<file path="config.mk">
export PLATFORM = ihp-sg13g2
export DESIGN_NAME = overlay_mixer
export DESIGN_NICKNAME = d
export VERILOG_FILES = /design/src/rtl/overlay_pkg.sv /design/src/rtl/video_timing_gen.sv /design/src/rtl/overlay_mixer.sv
export SDC_FILE = /design/constraint.sdc
export NUM_CORES = 1
export LEC_CHECK = 0
export ABC_AREA = 1
export BUFFER_PORTS_ARGS = -buffer_cell sg13g2_buf_4
export CELL_PAD_IN_SITES_DETAIL_PLACEMENT = 0
export CELL_PAD_IN_SITES_GLOBAL_PLACEMENT = 2
export CORE_ASPECT_RATIO = 0.5
export CORE_MARGIN = 20
export CORE_UTILIZATION = 37
export CTS_CLUSTER_DIAMETER = 100
export DETAILED_ROUTE_END_ITERATION = 12
export HOLD_SLACK_MARGIN = 0.02
export PLACE_DENSITY = 0.86
export SLEW_MARGIN = 20
export SYNTH_ARGS = -nofsm -noshare
export SYNTH_HDL_FRONTEND = slang
export SYNTH_SLANG_ARGS = --single-unit
</file>
<file path="constraint.sdc">
create_clock -name clock -period 2.4 [get_ports clock]
set_input_delay 0.6 -clock clock [delete_from_list [all_inputs] [get_ports clock]]
set_output_delay 0.6 -clock clock [all_outputs]
set_load 0.02 [all_outputs]
</file>
<file path="src/rtl/overlay_pkg.sv">
// Shared definitions for the overlay mixer: default video timing, overlay
// window placement, colour constants, pixel width and counter type.
// No ports; imported by video_timing_gen and overlay_mixer.
package overlay_pkg;

  localparam int PIX_W = 24;

  localparam int H_ACTIVE_D = 640;
  localparam int H_FP_D     = 16;
  localparam int H_SYNC_D   = 96;
  localparam int H_BP_D     = 48;
  localparam int V_ACTIVE_D = 480;
  localparam int V_FP_D     = 10;
  localparam int V_SYNC_D   = 2;
  localparam int V_BP_D     = 33;

  localparam int OVL_X_D = 288;
  localparam int OVL_Y_D = 208;
  localparam int OVL_W_D = 64;
  localparam int OVL_H_D = 64;

  localparam logic [PIX_W-1:0] KEY_COLOR_D = 24'hFF00FF;
  localparam logic [PIX_W-1:0] BG_COLOR_D  = 24'h000000;

  // Counter width is fixed; 12 bits covers totals up to 4095.
  typedef logic [11:0] cnt_t;

  function automatic int span_total(int active, int fp, int sync, int bp);
    return active + fp + sync + bp;
  endfunction

  localparam int H_TOTAL_D = span_total(H_ACTIVE_D, H_FP_D, H_SYNC_D, H_BP_D);
  localparam int V_TOTAL_D = span_total(V_ACTIVE_D, V_FP_D, V_SYNC_D, V_BP_D);

endpackage

</file>
<file path="src/rtl/video_timing_gen.sv">
// Free-running raster counters and their decodes.
// Ports:
//   clock, reset    pixel clock, synchronous active-high reset
//   active          counters inside the visible area
//   hsync_n/vsync_n sync decodes, active low, unregistered
//   in_window       counters inside the overlay window
//   at_origin       counters at (0,0)
module video_timing_gen
  import overlay_pkg::*;
#(
  parameter int H_ACTIVE = H_ACTIVE_D,
  parameter int H_FP     = H_FP_D,
  parameter int H_SYNC   = H_SYNC_D,
  parameter int H_BP     = H_BP_D,
  parameter int V_ACTIVE = V_ACTIVE_D,
  parameter int V_FP     = V_FP_D,
  parameter int V_SYNC   = V_SYNC_D,
  parameter int V_BP     = V_BP_D,
  parameter int OVL_X    = OVL_X_D,
  parameter int OVL_Y    = OVL_Y_D,
  parameter int OVL_W    = OVL_W_D,
  parameter int OVL_H    = OVL_H_D
) (
  input  logic clock,
  input  logic reset,
  output logic active,
  output logic hsync_n,
  output logic vsync_n,
  output logic in_window,
  output logic at_origin
);

  localparam cnt_t H_LAST  = cnt_t'(span_total(H_ACTIVE, H_FP, H_SYNC, H_BP) - 1);
  localparam cnt_t V_LAST  = cnt_t'(span_total(V_ACTIVE, V_FP, V_SYNC, V_BP) - 1);
  localparam cnt_t H_ACT   = cnt_t'(H_ACTIVE);
  localparam cnt_t V_ACT   = cnt_t'(V_ACTIVE);
  localparam cnt_t H_SS    = cnt_t'(H_ACTIVE + H_FP);
  localparam cnt_t H_SE    = cnt_t'(H_ACTIVE + H_FP + H_SYNC);
  localparam cnt_t V_SS    = cnt_t'(V_ACTIVE + V_FP);
  localparam cnt_t V_SE    = cnt_t'(V_ACTIVE + V_FP + V_SYNC);
  localparam cnt_t WIN_X0  = cnt_t'(OVL_X);
  localparam cnt_t WIN_X1  = cnt_t'(OVL_X + OVL_W);
  localparam cnt_t WIN_Y0  = cnt_t'(OVL_Y);
  localparam cnt_t WIN_Y1  = cnt_t'(OVL_Y + OVL_H);

  // A window reaching outside the visible area would request pixels
  // that are never displayed; refuse to elaborate.
  if ((OVL_X + OVL_W > H_ACTIVE) || (OVL_Y + OVL_H > V_ACTIVE) ||
      (OVL_W < 1) || (OVL_H < 1) || (OVL_X < 0) || (OVL_Y < 0)) begin : g_bad_window
    $error("overlay window does not fit inside the active area");
  end

  cnt_t h_count;
  cnt_t v_count;

  always_ff @(posedge clock) begin
    if (reset) begin
      h_count <= '0;
      v_count <= '0;
    end else if (h_count == H_LAST) begin
      h_count <= '0;
      v_count <= (v_count == V_LAST) ? '0 : v_count + cnt_t'(1);
    end else begin
      h_count <= h_count + cnt_t'(1);
    end
  end

  assign active    = (h_count < H_ACT) && (v_count < V_ACT);
  assign hsync_n   = !((h_count >= H_SS) && (h_count < H_SE));
  assign vsync_n   = !((v_count >= V_SS) && (v_count < V_SE));
  assign in_window = (h_count >= WIN_X0) && (h_count < WIN_X1) &&
                     (v_count >= WIN_Y0) && (v_count < WIN_Y1);
  assign at_origin = (h_count == '0) && (v_count == '0);

endmodule

</file>
<file path="src/rtl/overlay_mixer.sv">
// Composites a streamed overlay window onto a flat background and emits
// registered video with syncs. The mixer is the timing master: the raster
// never stalls, a missing overlay pixel is shown as background and latched
// in the sticky underrun flag until the next frame start.
// Ports:
//   clock, reset         pixel clock, synchronous active-high reset
//   dataInput/dataValid  overlay pixel stream from upstream
//   dataReady            pixel accepted this cycle (raster inside window)
//   frameStart           one-cycle pulse at raster origin
//   rgbOutput, hsync, vsync, de   registered video, syncs active low
//   underrun             sticky missed-pixel flag for the current frame
module overlay_mixer
  import overlay_pkg::*;
#(
  parameter int H_ACTIVE = H_ACTIVE_D,
  parameter int H_FP     = H_FP_D,
  parameter int H_SYNC   = H_SYNC_D,
  parameter int H_BP     = H_BP_D,
  parameter int V_ACTIVE = V_ACTIVE_D,
  parameter int V_FP     = V_FP_D,
  parameter int V_SYNC   = V_SYNC_D,
  parameter int V_BP     = V_BP_D,
  parameter int OVL_X    = OVL_X_D,
  parameter int OVL_Y    = OVL_Y_D,
  parameter int OVL_W    = OVL_W_D,
  parameter int OVL_H    = OVL_H_D,
  parameter logic [PIX_W-1:0] KEY_COLOR = KEY_COLOR_D,
  parameter logic [PIX_W-1:0] BG_COLOR  = BG_COLOR_D
) (
  input  logic             clock,
  input  logic             reset,
  input  logic [PIX_W-1:0] dataInput,
  input  logic             dataValid,
  output logic             dataReady,
  output logic             frameStart,
  output logic [PIX_W-1:0] rgbOutput,
  output logic             hsync,
  output logic             vsync,
  output logic             de,
  output logic             underrun
);

  logic active;
  logic hsync_n;
  logic vsync_n;
  logic in_window;
  logic at_origin;

  video_timing_gen #(
    .H_ACTIVE(H_ACTIVE), .H_FP(H_FP), .H_SYNC(H_SYNC), .H_BP(H_BP),
    .V_ACTIVE(V_ACTIVE), .V_FP(V_FP), .V_SYNC(V_SYNC), .V_BP(V_BP),
    .OVL_X(OVL_X), .OVL_Y(OVL_Y), .OVL_W(OVL_W), .OVL_H(OVL_H)
  ) u_timing (
    .clock     (clock),
    .reset     (reset),
    .active    (active),
    .hsync_n   (hsync_n),
    .vsync_n   (vsync_n),
    .in_window (in_window),
    .at_origin (at_origin)
  );

  // Counters read zero during reset, so the decodes must be masked here
  // or upstream would see a ready/frame pulse while the mixer is held.
  assign dataReady  = in_window && !reset;
  assign frameStart = at_origin && !reset;

  logic             transfer;
  logic [PIX_W-1:0] pix_next;

  assign transfer = dataValid && dataReady;

  always_comb begin
    pix_next = '0;
    if (active) begin
      pix_next = BG_COLOR;
      if (transfer && (dataInput != KEY_COLOR)) pix_next = dataInput;
    end
  end

  always_ff @(posedge clock) begin
    if (reset) begin
      rgbOutput <= '0;
      hsync     <= 1'b1;
      vsync     <= 1'b1;
      de        <= 1'b0;
      underrun  <= 1'b0;
    end else begin
      rgbOutput <= pix_next;
      hsync     <= hsync_n;
      vsync     <= vsync_n;
      de        <= active;
      // A miss in the frame-start cycle itself must survive the clear.
      if (in_window && !dataValid) underrun <= 1'b1;
      else if (frameStart)         underrun <= 1'b0;
    end
  end

endmodule

</file>
<file path="ihp-sg13g2_excerpts/config.mk">
# From ihp-sg13g2/config.mk (excerpt)
# A value set with ?= is a default, which the design's own settings replace.
export DONT_USE_CELLS += \
sg13g2_lgcp_1 \
sg13g2_sighold \
sg13g2_slgcp_1 \
sg13g2_dfrbp_2
export IO_PLACER_V ?= Metal2
export IO_PLACER_H ?= Metal3
export CORE_MARGIN ?= 17.5
export PLACE_DENSITY ?= 0.65
export MIN_ROUTING_LAYER    ?= Metal2
export MAX_ROUTING_LAYER    ?= Metal5
</file>
<file path="ihp-sg13g2_excerpts/tech.lef">
# From ihp-sg13g2/lef/sg13g2_tech.lef (excerpt)
LAYER Metal2
  TYPE ROUTING ;
  DIRECTION VERTICAL ;
  PITCH 0.48 ;
  WIDTH 0.20 ;
END Metal2
LAYER Metal3
  TYPE ROUTING ;
  DIRECTION HORIZONTAL ;
  PITCH 0.42 ;
  WIDTH 0.20 ;
END Metal3
LAYER Metal4
  TYPE ROUTING ;
  DIRECTION VERTICAL ;
  PITCH 0.48 ;
  WIDTH 0.20 ;
END Metal4
LAYER Metal5
  TYPE ROUTING ;
  DIRECTION HORIZONTAL ;
  PITCH 0.42 ;
  WIDTH 0.20 ;
END Metal5
# From ihp-sg13g2/lef/sg13g2_stdcell.lef (excerpt)
SITE CoreSite
  CLASS CORE ;
  SIZE 0.48 BY 3.78 ;
END CoreSite
</file>
<file path="ihp-sg13g2_excerpts/setRC.tcl">
# From ihp-sg13g2/setRC.tcl (excerpt)
# kohm/um and pF/um, for estimates until the routed wires are extracted.
set_layer_rc -layer Metal2 -resistance 2.53519E-03 -capacitance 1.69121E-04
set_layer_rc -layer Metal3 -resistance 1.54329E-03 -capacitance 1.82832E-04
set_layer_rc -layer Metal4 -resistance 6.31424E-04 -capacitance 1.66454E-04
set_layer_rc -layer Metal5 -resistance 6.84051E-04 -capacitance 8.57431E-05
set_wire_rc -signal -resistance 2.07259E-03 -capacitance 1.73072E-04
set_wire_rc -clock -resistance 2.48603E-03 -capacitance 1.44812E-04
</file>
<file path="ihp-sg13g2_excerpts/cells.lib">
/* Parts of the Liberty data used for synthesis and timing (excerpt, values as in the source). It
   holds, for a selection of cell families, the type with the most instances after synthesis of run
   1. It also covers part of the worst setup path after synthesis of run 1. Some of that path's arcs
   have their delay table, in full. The other tables are samples, cut to their first index points.
   Other cells, attributes and tables are omitted. */
/* ihp-sg13g2/lib/sg13g2_stdcell_typ_1p20V_25C.lib */
library (sg13g2_stdcell_typ_1p20V_25C) {
  delay_model : table_lookup;
  capacitive_load_unit (1,pf);
  leakage_power_unit : "1pW";
  time_unit : "1ns";
  voltage_unit : "1V";
  input_threshold_pct_fall : 50;
  input_threshold_pct_rise : 50;
  nom_temperature : 25;
  nom_voltage : 1.2;
  output_threshold_pct_fall : 50;
  output_threshold_pct_rise : 50;
  slew_lower_threshold_pct_fall : 20;
  slew_lower_threshold_pct_rise : 20;
  slew_upper_threshold_pct_fall : 80;
  slew_upper_threshold_pct_rise : 80;
  operating_conditions (sg13g2_stdcell_typ_1p20V_25C) {
    process : 1;
    temperature : 25;
    voltage : 1.2;
  }
  power_lut_template (POWER_7x7ds1) {
    variable_1 : input_transition_time;
    variable_2 : total_output_net_capacitance;
  }
  lu_table_template (TIMING_DELAY_7x7ds1) {
    variable_1 : input_net_transition;
    variable_2 : total_output_net_capacitance;
  }
  power_lut_template (passive_POWER_7x1ds1) {
    variable_1 : input_transition_time;
  }
  cell (sg13g2_buf_2) {
    area : 9.072;
    pin (X) {
      direction : "output";
      function : "A";
      max_capacitance : 0.6;
      timing () {
        related_pin : "A";
        timing_sense : positive_unate;
        timing_type : combinational;
        cell_fall (TIMING_DELAY_7x7ds1) {
          index_1 ("0.0186, 0.0966, 0.174, 0.3294, 0.6408, 1.263, 2.5074");
          index_2 ("0.001, 0.0468, 0.078, 0.1296, 0.216, 0.36, 0.6");
          values ( \
            "0.0610477, 0.122568, 0.157706, 0.215185, 0.311077, 0.470558, 0.736255", \
            "0.0973287, 0.160149, 0.195372, 0.252816, 0.348678, 0.508213, 0.773823", \
            "0.121182, 0.185907, 0.221283, 0.278717, 0.374545, 0.533945, 0.799671", \
            "0.154834, 0.224317, 0.259635, 0.317004, 0.4127, 0.572011, 0.837483", \
            "0.200369, 0.278554, 0.314848, 0.371552, 0.466412, 0.625818, 0.890958", \
            "0.25536, 0.348347, 0.386094, 0.442896, 0.537948, 0.696205, 0.961124", \
            "0.323575, 0.436744, 0.478766, 0.539276, 0.635419, 0.794093, 1.05872" \
          );
        }
      }
    }
    pin (A) {
      direction : "input";
      capacitance : 0.00261926;
    }
  }
  cell (sg13g2_dfrbpq_1) {
    area : 48.9888;
    cell_leakage_power : 510.516;
    pin (Q) {
      direction : "output";
      function : "IQ";
      max_capacitance : 0.3;
    }
    pin (CLK) {
      direction : "input";
      capacitance : 0.00276968;
      internal_power () {
        rise_power (passive_POWER_7x1ds1) {
          index_1 ("0.0186, 0.0966");
          values ( \
            "0.0110468, 0.0106605" \
          );
        }
      }
    }
    pin (D) {
      direction : "input";
      capacitance : 0.00141962;
    }
    pin (RESET_B) {
      direction : "input";
      capacitance : 0.00508666;
    }
    ff (IQ,IQN) {
      clear : "RESET_B'";
      clocked_on : "CLK";
      next_state : "D";
    }
  }
  cell (sg13g2_inv_1) {
    area : 5.4432;
    cell_leakage_power : 63.0032;
    pin (Y) {
      direction : "output";
      function : "!(A)";
      max_capacitance : 0.3;
    }
    pin (A) {
      direction : "input";
      capacitance : 0.00286745;
    }
  }
  cell (sg13g2_nor2_1) {
    area : 7.2576;
    pin (Y) {
      direction : "output";
      function : "!(A+B)";
      max_capacitance : 0.3;
      timing () {
        related_pin : "A";
        timing_sense : negative_unate;
        timing_type : combinational;
        cell_rise (TIMING_DELAY_7x7ds1) {
          index_1 ("0.0186, 0.0966, 0.174, 0.3294, 0.6408, 1.263, 2.5074");
          index_2 ("0.001, 0.0234, 0.039, 0.0648, 0.108, 0.18, 0.3");
          values ( \
            "0.0419479, 0.172917, 0.262696, 0.410879, 0.65908, 1.07259, 1.76256", \
            "0.0656106, 0.20404, 0.294121, 0.442904, 0.691418, 1.10509, 1.79543", \
            "0.078468, 0.231196, 0.322426, 0.471306, 0.720053, 1.13415, 1.82326", \
            "0.0942048, 0.278964, 0.376611, 0.528871, 0.778382, 1.19248, 1.88214", \
            "0.113173, 0.354733, 0.468592, 0.635964, 0.89528, 1.31255, 2.0027", \
            "0.138483, 0.462657, 0.607311, 0.806095, 1.09842, 1.54006, 2.23976", \
            "0.171975, 0.607649, 0.801928, 1.06065, 1.41535, 1.92632, 2.68189" \
          );
        }
      }
    }
    pin (A) {
      direction : "input";
      capacitance : 0.00304068;
    }
    pin (B) {
      direction : "input";
      capacitance : 0.00291906;
    }
  }
  cell (sg13g2_nor3_1) {
    area : 9.072;
    cell_leakage_power : 95.0841;
    pin (Y) {
      direction : "output";
      function : "!(A+B+C)";
      max_capacitance : 0.3;
      internal_power () {
        related_pin : "C";
        rise_power (POWER_7x7ds1) {
          index_1 ("0.0186, 0.0966");
          index_2 ("0.001, 0.0234");
          values ( \
            "0.00333837, 0.00370559", \
            "0.00318666, 0.00346449" \
          );
        }
      }
    }
    pin (A) {
      direction : "input";
      capacitance : 0.00301098;
    }
    pin (B) {
      direction : "input";
      capacitance : 0.00302226;
    }
    pin (C) {
      direction : "input";
      capacitance : 0.00289876;
    }
  }
}
</file>
* The excerpt's cells in the synthesized netlist of run 1 *
cells by type
  library cell      count  area of all instances (um2)
  dfrbpq_1          52     2547.4
  inv_1             52     283.0
  nor3_1            48     435.5
  nor2_1            36     261.3
  buf_2             3      27.2
  other types (20)  102    958.0
  all cells         293    4512.4

* Cell delays on the worst setup path before layout of run 1 *
No wires, ideal clock.

launch
  path kind = input to output
  input arrival = 0.6000 ns

arcs
  library cell  arc   edge in and out  input transition (ns)  output load (pF)  arc delay (ns)
  inv_2         A->Y  fall->rise       0.0000                 0.0251            0.0457
  nand4_1       D->Y  rise->fall       0.0544                 0.0031            0.1114
  nor2_1        A->Y  fall->rise       0.0790                 0.0029            0.0720
  nand3_1       A->Y  rise->fall       0.0492                 0.0026            0.0638
  buf_2         A->X  fall->fall       0.0534                 0.0201            0.1031
  inv_1         A->Y  fall->rise       0.0442                 0.0231            0.0980

end of the path
  arrival = 1.0940 ns
  data required time = 1.8000 ns
  setup slack = 0.7060 ns

==> results of run 1 <==
## report_power, final
| part | switching, W | internal, W | total [W] |
|---|---|---|---|
| sequential | 0.00000161 | 0.00117 | 0.00117 |
| clock | 0.000217 | 0.000281 | 0.000498 |
| combinational | 0.0000360 | 0.0000299 | 0.0000659 |
## metal layers
| layer | routed length (µm) | vias up | part of all wire [%] |
|---|---|---|---|
| Metal3 | 4320 | 6 | 49 |
| Metal5 | 0 | - | 0 |
| Metal1 | - | 1169 | - |
| Metal4 | 6 | 0 | 0.067 |
| Metal2 | 4560 | 937 | 51 |
## cells in the final DEF (no fill, tap or decap)
| master | instances |
|---|---|
| nor2b_1 | 3 |
| nand2_2 | 4 |
| tiehi | 52 |
| and2_1 | 1 |
| nand4_1 | 8 |
| nor2_1 | 36 |
| nand3b_1 | 1 |
| nor4_2 | 1 |
| buf_1 | 9 |
| xnor2_1 | 4 |
| a21o_1 | 1 |
| nor3_1 | 48 |
| inv_1 | 56 |
| nand3_1 | 18 |
| buf_4 | 56 |
| buf_8 | 9 |
| dfrbpq_1 | 52 |
| inv_2 | 2 |
| a21oi_1 | 9 |
| nand2b_1 | 1 |
| o21ai_1 | 2 |
| nand2_1 | 35 |
| nor4_1 | 2 |
| nor3_2 | 3 |
| nor2_2 | 2 |
## cell families after synthesis
kind of cell              synth area share, %
and+or+nand+nor                          31.4
DFF                                      56.5
other                                   0.161
AOI/OAI and AO/OA                        2.49
buffers and inverters                    8.20
xor gates and xnor gates                 1.29
## registers in the layout (all words and copies together) (netlist names)
| name | flops |
|---|---|
| rgbOutput | 24 |
| hsync | 1 |
| u_timing.h_count | 12 |
| underrun | 1 |
| u_timing.v_count | 12 |
| vsync | 1 |
| de | 1 |
## worst max path at each step
| stage | start | slack, ns | to | cells after the start |
|---|---|---|---|---|
| after global routing | reset | 0.45 | dataReady | 7 |
| after CTS | reset | 0.50 | dataReady | 7 |
| final | reset | 0.52 | dataReady | 7 |
| after floorplan | reset | 0.71 | dataReady | 6 |
| after global placement | reset | 0.54 | dataReady | 7 |
| after detailed placement | reset | 0.50 | dataReady | 7 |
## per-stage QoR
step                power [W]  hold slack, ns  std cells  cell area, µm²  worst slack (ns)
detailed placement    0.00125           0.277        402            5690             0.498
floorplan             0.00121           0.258        344            4880             0.706
global placement      0.00125           0.272        402            5690             0.536
finish                0.00174           0.280        415            5920             0.523
CTS                   0.00175           0.285        415            5920             0.495
global route          0.00179           0.297        415            5920             0.453
## worst max-delay path, cell delays in order
cell and delay (ns):
buf_4 0.08, inv_2 0.08, nand4_1 0.13, nor2_1 0.08, nand3_1 0.12, inv_1 0.07, buf_4 0.11
## cell type report
| type | count | area share [%] |
|---|---|---|
| Inverter | 54 | 5.02 |
| Tie cell | 52 | 6.37 |
| Clock inverter | 4 | 0.368 |
| Multi-Input combinational cell | 179 | 26.8 |
| Clock buffer | 9 | 3.58 |
| Timing Repair Buffer | 65 | 14.8 |
| Sequential cell | 52 | 43.0 |
==> flow_metrics.py, run 1 <==
metrics = {
    "floorplan": {
        "rows": 19,
        "core_area_mm2": 0.0112,
        "io_pins": 57,
        "die_area_mm2": 0.0232,
        "die_h_um": 118,
        "taps": 0,
        "start_util_pct": 40.3,
        "fp.dieW_um": 196,
    },
    "clocking": {
        "clockRootBuffer": "buf_8",
        "path_clk_slew_ns": 0.03,
        "cts_hold_buf": 0,
        "cts_inserted_buffers": 9,
        "cts_buffer_depth": 2,
        "clk_latency_ns": 0.18,
        "h-tree-depth": 3,
        "cts_tree": "built",
        "clkSinkCount": 52,
        "ctsResizeCount": 0,
        "postCtsSetupRepairBufs": 0,
    },
    "logic_synthesis": {
        "ys_ff_latch": 52,
        "synthCells": 293,
        "synth-main-ff-cell": "dfrbpq_1",
        "ys_top_cells_by_area": "dfrbpq_1 56%, nor3_1 9.7%, inv_1 6.3%",
        "syn-cell-area_mm2": 0.00451,
        "yosys.area.top_type": "dfrbpq_1",
        "yosysWarnings": 1,
        "yosysSeqAreaShare_pct": 56.5,
        "synth_common_cells": "52 x dfrbpq_1, 52 x inv_1, 48 x nor3_1",
        "synth.top_cell.area_share_pct": 56.5,
        "synthDistinctLibCells": 25,
        "avgSynthCellArea_um2": 15.4,
    },
    "worst_hold_path": {
        "min_from": "u_timing.h_count[0]",
        "hold_class": "reg -> reg",
        "worstHoldEndpoint": "u_timing.h_count[0]",
        "hold-path-cell-count": 1,
    },
    "pwr": {
        "p_per_area_mw_per_mm2": 293,
        "ir_drop_mv": 9.60,
        "p_leak_nw": 354,
    },
    "global_routing": {
        "grt_max_degree": 9,
        "busiest_layer": "Metal2",
        "first_global_vias": 2315,
        "antenna_found_initial": 0,
        "grt_pass1_wl_um": 14200,
        "metal4_usage_pct": 0,
        "grt_usage_pct": 5.45,
        "overflow": 0,
        "grtUsagemetal3_pct": 10.2,
        "grtUsagemetal2_pct": 11.7,
    },
    "worst_setup_path": {
        "crit_path_end_kind": "output port",
        "rr_endpoint": "rgbOutput[19]",
        "rr_startpoint": "u_timing.h_count[10]",
        "reg2reg_depth": 8,
        "arrival_ns": 1.28,
        "crit_type": "in -> out",
        "reg2reg_slack_ns": 1.01,
        "cp-start-kind": "input port",
        "crit_fanout": 8,
        "worstPathRequired_ns": 1.80,
    },
    "sta": {
        "layout_min_cycle_time_ns": 1.88,
        "period_share_pct": 78.2,
        "worstMarginPinSlew_ns": 0.211,
        "slew_headroom_pct": 91.6,
        "fmax_mhz": 533,
        "clock_skew_ns": 0.00475,
        "setup_tns_ns": 0,
        "fanout_violations": 0,
        "rsz0062_at_grt": "no",
        "drv_slew": 0,
        "finalHoldViolCount": 0,
        "setup_viol": 0,
    },
    "routing": {
        "drtPass1Iterations": 4,
        "detail_route.iter0.violations": 67,
        "via_count": 2112,
        "drc": 0,
        "drt-total-wl_um": 8890,
        "ant_nets": 0,
        "vias_per_cell": 5.09,
        "wl_per_cell_um": 21.4,
    },
    "final_layout": {
        "seq_area_mm2": 0.00255,
        "drive_gt1_share_pct": 18.6,
        "area_growth_syn_to_layout_pct": 31.2,
        "multiInputGateArea_mm2": 0.00159,
        "final_core_util_pct": 52.9,
        "final_nets": 440,
        "fillers": 672,
        "num_antenna_cells": 0,
    },
    "job": {
        "cap_viol_max_count": 0,
    },
    "place": {
        "routabilityCongestion": 0.555,
        "io_buffers": 56,
        "dp_hpwl_um": 7370,
    },
    "run_status": {
        "status": "finished clean",
    },
}
Note: power is estimated with default switching activity, not from simulation.
==> inputs of run 2 (changes only) <==
--- a/config.mk
+++ b/config.mk
@@ -11,11 +11,11 @@
 export CELL_PAD_IN_SITES_GLOBAL_PLACEMENT = 2
 export CORE_ASPECT_RATIO = 0.5
 export CORE_MARGIN = 20
-export CORE_UTILIZATION = 37
+export CORE_UTILIZATION = 35
 export CTS_CLUSTER_DIAMETER = 100
 export DETAILED_ROUTE_END_ITERATION = 12
 export HOLD_SLACK_MARGIN = 0.02
-export PLACE_DENSITY = 0.86
+export PLACE_DENSITY = 0.82
 export SLEW_MARGIN = 20
 export SYNTH_ARGS = -nofsm -noshare
 export SYNTH_HDL_FRONTEND = slang
==> constraint.sdc (replaced) <==
create_clock -name clock -period 1.8 [get_ports clock]
set_input_delay 0.45 -clock clock [delete_from_list [all_inputs] [get_ports clock]]
set_output_delay 0.45 -clock clock [all_outputs]
set_load 0.02 [all_outputs]
==> flow_metrics.py, run 2 (synthesis results as in run 1) <==
metrics = {
    "run_status": {
        "status": "finished clean",
    },
    "global_routing": {
        "grt_usage_pct": 5.12,
        "first_global_vias": 2228,
        "overflow": 0,
        "grt_max_degree": 9,
        "antenna_found_initial": 0,
        "grt_pass1_wl_um": 13700,
    },
    "final_layout": {
        "area_growth_syn_to_layout_pct": 31.7,
        "largest-register": "rgbOutput",
        "final_nets": 442,
        "layout_commonest_cell": "buf_4",
        "multiInputGateArea_mm2": 0.00159,
        "num_antenna_cells": 0,
        "largest_registers": "rgbOutput (24), u_timing.h_count (12), u_timing.v_count (12)",
        "largest_reg_flops": 24,
        "layout_common_cells": "57 x buf_4, 56 x inv_1, 52 x dfrbpq_1, 52 x tiehi, 48 x nor3_1",
        "seq_area_mm2": 0.00255,
        "drive_gt1_share_pct": 18.7,
        "fillers": 728,
    },
    "worst_setup_path": {
        "cp-endpoint": "dataReady",
        "reg2reg_slack_ns": 0.44,
        "startpoint": "reset",
        "crit_type": "in -> out",
        "crit_fanout": 8,
        "crit_path_end_kind": "output port",
        "arrival_ns": 1.14,
        "cp-start-kind": "input port",
        "rr_endpoint": "u_timing.v_count[11]",
        "rr_startpoint": "u_timing.h_count[0]",
        "worstPathRequired_ns": 1.35,
        "reg2reg_depth": 9,
    },
    "place": {
        "routabilityCongestion": 0.541,
        "io_buffers": 56,
        "dp_hpwl_um": 7170,
    },
    "floorplan": {
        "die_area_mm2": 0.0241,
        "fp.dieW_um": 201,
        "die_h_um": 120,
        "core_area_mm2": 0.0121,
        "taps": 0,
        "start_util_pct": 37.2,
        "io_pins": 57,
        "rows": 20,
    },
    "clocking": {
        "ctsResizeCount": 0,
        "clockRootBuffer": "buf_8",
        "cts_inserted_buffers": 9,
        "h-tree-depth": 3,
        "path_clk_slew_ns": 0.03,
        "cts_tree": "built",
        "cts_buffer_depth": 2,
        "cts_hold_buf": 0,
        "clkSinkCount": 52,
        "clk_latency_ns": 0.18,
    },
    "sta": {
        "whs_ns": 0.282,
        "finalHoldViolCount": 0,
        "rsz0062_at_grt": "no",
        "layout_min_cycle_time_ns": 1.59,
        "period_share_pct": 88.5,
        "setup_tns_ns": 0,
        "fmax_mhz": 627,
        "worstMarginPinSlew_ns": 0.226,
        "clock_skew_ns": 0.00391,
        "drv_slew": 0,
        "setup_viol": 0,
        "fanout_violations": 0,
        "slew_headroom_pct": 91.0,
    },
    "job": {
        "cap_viol_max_count": 0,
    },
    "worst_hold_path": {
        "hold_class": "reg -> reg",
        "min_from": "u_timing.h_count[0]",
    },
    "pwr": {
        "intPower_w": 0.00198,
        "p_sw_share_pct": 14.4,
        "p_leak_nw": 411,
        "seq_power_share_pct": 67.7,
        "p_switching_w": 0.000332,
        "p_comb_share_pct": 3.8,
        "ir_drop_mv": 7.66,
        "p_per_area_mw_per_mm2": 389,
        "clkPwrFrac_pct": 28.5,
    },
    "routing": {
        "via_count": 2077,
        "ant_nets": 0,
        "drt-total-wl_um": 8700,
        "drtPass1Iterations": 4,
        "detail_route.iter0.violations": 91,
        "vias_per_cell": 4.98,
        "drc": 0,
        "wl_per_cell_um": 20.9,
    },
}
run 2: routing by layer:
metal   vias up  GRT usage [%]  wire length (µm)
Metal1     1179              -                 -
Metal2      881           12.0              4610
Metal3       17           8.86              4010
Metal4        0              0                89
Metal5        -              0                 0
run 2: worst min path at each step:
stage | endpoint | cells past startpoint | slack, ns
after floorplan | u_timing.h_count[0] | 1 | 0.26
after global placement | u_timing.h_count[0] | 1 | 0.27
after detailed placement | u_timing.h_count[0] | 1 | 0.28
after CTS | u_timing.h_count[0] | 1 | 0.29
after global routing | u_timing.h_count[0] | 1 | 0.29
final | u_timing.h_count[0] | 1 | 0.28
run 2: critical path: stages:
cell,delay (ns)
buf_4,0.06
inv_2,0.08
nand4_1,0.13
nor2_1,0.08
nand3_1,0.08
buf_4,0.10
inv_1,0.05
buf_4,0.10
run 2: cell type report:
cell class / instances / share of cell area [%]
inverters: 54 / 5.01
flip-flops and latches: 52 / 42.9
clock buffers: 9 / 3.57
multi-input cells: 179 / 26.7
tie cells: 52 / 6.35
repair buffers: 67 / 15.1
clock inverters: 4 / 0.366
run 2: per-stage QoR:
step                cell area, µm²  utilization (%)  std cells  power, W  setup WS (ns)
global placement              5690             46.9        402   0.00166          0.120
floorplan                     4880                -        344   0.00162          0.406
global route                  5940             49.0        417   0.00238          0.100
CTS                           5920             48.9        415   0.00233         0.0900
detailed placement            5690             46.9        402   0.00167         0.0967
finish                        5940             49.0        417   0.00231          0.206
run 2: power groups by stage:
stage / registers [W] / clock network (W) / logic (W)
2_1_floorplan: 0.00158 / 0 / 0.0000389
3_3_place_gp: 0.00158 / 0 / 0.0000857
3_5_place_dp: 0.00158 / 0 / 0.0000862
4_1_cts: 0.00156 / 0.000682 / 0.0000865
5_1_grt: 0.00156 / 0.000716 / 0.0000974
6_report: 0.00156 / 0.000659 / 0.0000868
run 2: repair_timing:
action                                  4_1_cts  5_1_grt
endpoints found under the setup margin        0        1
setup buffers                                 0        2
hold endpoints to repair                      0        0
==> inputs of run 3 (changes only) <==
--- a/config.mk
+++ b/config.mk
@@ -11,11 +11,11 @@
 export CELL_PAD_IN_SITES_GLOBAL_PLACEMENT = 2
 export CORE_ASPECT_RATIO = 0.5
 export CORE_MARGIN = 20
-export CORE_UTILIZATION = 35
+export CORE_UTILIZATION = 31
 export CTS_CLUSTER_DIAMETER = 100
 export DETAILED_ROUTE_END_ITERATION = 12
 export HOLD_SLACK_MARGIN = 0.02
-export PLACE_DENSITY = 0.82
+export PLACE_DENSITY_LB_ADDON = 0.15
 export SLEW_MARGIN = 20
 export SYNTH_ARGS = -nofsm -noshare
 export SYNTH_HDL_FRONTEND = slang
==> constraint.sdc (replaced) <==
create_clock -name clock -period 1.45 [get_ports clock]
set_input_delay 0.3625 -clock clock [delete_from_list [all_inputs] [get_ports clock]]
set_output_delay 0.3625 -clock clock [all_outputs]
set_load 0.02 [all_outputs]
==> flow_metrics.py, run 3 (synthesis results as in run 1) <==
metrics = {
    "global_routing": {
        "grt_usage_pct": 4.86,
        "first_global_vias": 2299,
        "grt_max_degree": 9,
        "antenna_found_initial": 0,
        "overflow": 0,
        "grt_pass1_wl_um": 14400,
    },
    "floorplan": {
        "taps": 0,
        "core_area_mm2": 0.0135,
        "rows": 21,
        "die_h_um": 125,
        "die_area_mm2": 0.0264,
        "start_util_pct": 33.4,
        "fp.dieW_um": 211,
        "io_pins": 57,
    },
    "final_layout": {
        "layout_commonest_cell": "buf_4",
        "final_core_util_pct": 46.1,
        "seq_area_mm2": 0.00256,
        "area_growth_syn_to_layout_pct": 38.2,
        "final_nets": 466,
        "drive_gt1_share_pct": 24.5,
        "layout_common_cells": "54 x buf_4, 52 x tiehi, 48 x inv_1, 47 x nor3_1, 44 x dfrbpq_1",
        "largest_reg_flops": 24,
        "fillers": 836,
        "largest-register": "rgbOutput",
        "num_antenna_cells": 0,
        "multiInputGateArea_mm2": 0.00163,
        "largest_registers": "rgbOutput (24), u_timing.h_count (12), u_timing.v_count (12)",
    },
    "worst_setup_path": {
        "crit_path_end_kind": "flop",
        "worst-path-buf-inv": 8,
        "cp.depth": 14,
        "rr_endpoint": "u_timing.v_count[9]",
        "cpMostUsedCell": "buf_1",
        "crit_type": "reg -> reg",
        "crit_fanout": 3,
        "worstPathRequired_ns": 1.50,
        "crit_path_max_incr_delay_ns": 0.19,
        "rr_startpoint": "u_timing.v_count[6]",
        "reg2reg_depth": 14,
        "cp_cell_sequence": "nor2_2 -> nand3_1 -> buf_1 -> buf_1 -> buf_1 -> buf_1 -> buf_1 -> buf_1 -> buf_1 -> buf_1 -> nor2_2 -> nand2_2 -> o21ai_1 -> nor3_1",
        "crit_family": "buffers and inverters",
        "cp-start-kind": "flop",
        "arrival_ns": 1.46,
        "critPathSlowestCell": "dfrbpq_2",
        "reg2reg_slack_ns": 0.04,
    },
    "sta": {
        "drv_slew": 0,
        "worstMarginPinSlew_ns": 0.241,
        "finalHoldViolCount": 0,
        "setup_viol": 0,
        "fanout_violations": 0,
        "slew_headroom_pct": 90.4,
        "whs_ns": 0.296,
        "fmax_mhz": 710,
        "rsz0062_at_grt": "yes",
        "layout_min_cycle_time_ns": 1.41,
        "period_share_pct": 97.1,
        "clock_skew_ns": 0.00602,
    },
    "place": {
        "dp_hpwl_um": 7410,
        "io_buffers": 56,
        "routabilityCongestion": 0.545,
    },
    "worst_hold_path": {
        "min_from": "u_timing.h_count[0]",
        "hold_class": "reg -> reg",
        "hold-path-cell-count": 1,
        "worstHoldEndpoint": "u_timing.h_count[0]",
    },
    "routing": {
        "wl_per_cell_um": 21.1,
        "detail_route.iter0.violations": 85,
        "drc": 0,
        "ant_nets": 0,
        "drtPass1Iterations": 4,
        "via_count": 2159,
        "vias_per_cell": 4.90,
        "drt-total-wl_um": 9290,
    },
    "clocking": {
        "clockRootBuffer": "buf_8",
        "cts_tree": "built",
        "clk_latency_ns": 0.18,
        "cts_hold_buf": 0,
        "cts_inserted_buffers": 9,
        "cts_buffer_depth": 2,
        "clkSinkCount": 52,
        "h-tree-depth": 3,
        "path_clk_slew_ns": 0.04,
    },
    "pwr": {
        "p_per_area_mw_per_mm2": 461,
        "ir_drop_mv": 10.1,
        "total_power_w": 0.00288,
        "p_leak_nw": 486,
    },
    "job": {
        "cap_viol_max_count": 0,
    },
    "run_status": {
        "status": "finished clean",
    },
}
[run 3: changes by cell type in the layout (fill, tap and decap cells not counted), sizes merged]
cell,change
buf,+24
[run 3: per-stage QoR]
step | instance area (µm²) | TNS [ns] | std cells | setup slack [ns]
after floorplan | 4880 | 0 | 344 | 0.231
after global routing | 6240 | -0.0568 | 441 | -0.0303
after detailed placement | 5710 | 0 | 405 | 0.0143
after global placement | 5710 | 0 | 405 | 0.0759
after CTS | 6030 | 0 | 427 | 0.00557
final | 6240 | 0 | 441 | 0.0417
[run 3: per-layer routing]
metal | wire (µm) | part of all wire [%] | up-vias | GRT usage [%]
Metal3 | 4190 | 45 | 21 | 8.22
Metal5 | 0 | 0 | - | 0
Metal4 | 129 | 1.4 | 0 | 0.0682
Metal2 | 4970 | 54 | 914 | 11.6
Metal1 | - | - | 1224 | -
[run 3: what timing repair did]
item                       in CTS  in global routing
setup buffers                   9                 14
pin swaps                       3                  7
gates resized for setup         2                 30
setup endpoints to repair       2                 22
[run 3: cell type report]
class | instances | share of cell area [%]
clock buffer | 9 | 3.40
clock inverter | 4 | 0.349
inverter | 54 | 5.12
multi-input combinational | 179 | 26.2
sequential | 52 | 41.1
tie | 52 | 6.05
timing repair buffer | 91 | 17.8
[run 3: power by group]
part | switching [W] | total (W) | internal (W)
sequential | 0.00000317 | 0.00194 | 0.00194
clock | 0.000351 | 0.000817 | 0.000465
combinational | 0.0000619 | 0.000117 | 0.0000548
[run 3: worst max path at each step]
stage                    startpoint             endpoint
2_1_floorplan                 reset            dataReady
3_3_place_gp                  reset        rgbOutput[14]
3_5_place_dp                  reset        rgbOutput[14]
4_1_cts         u_timing.v_count[6]           frameStart
5_1_grt        u_timing.v_count[11]            dataReady
6_report        u_timing.v_count[6]  u_timing.v_count[9]
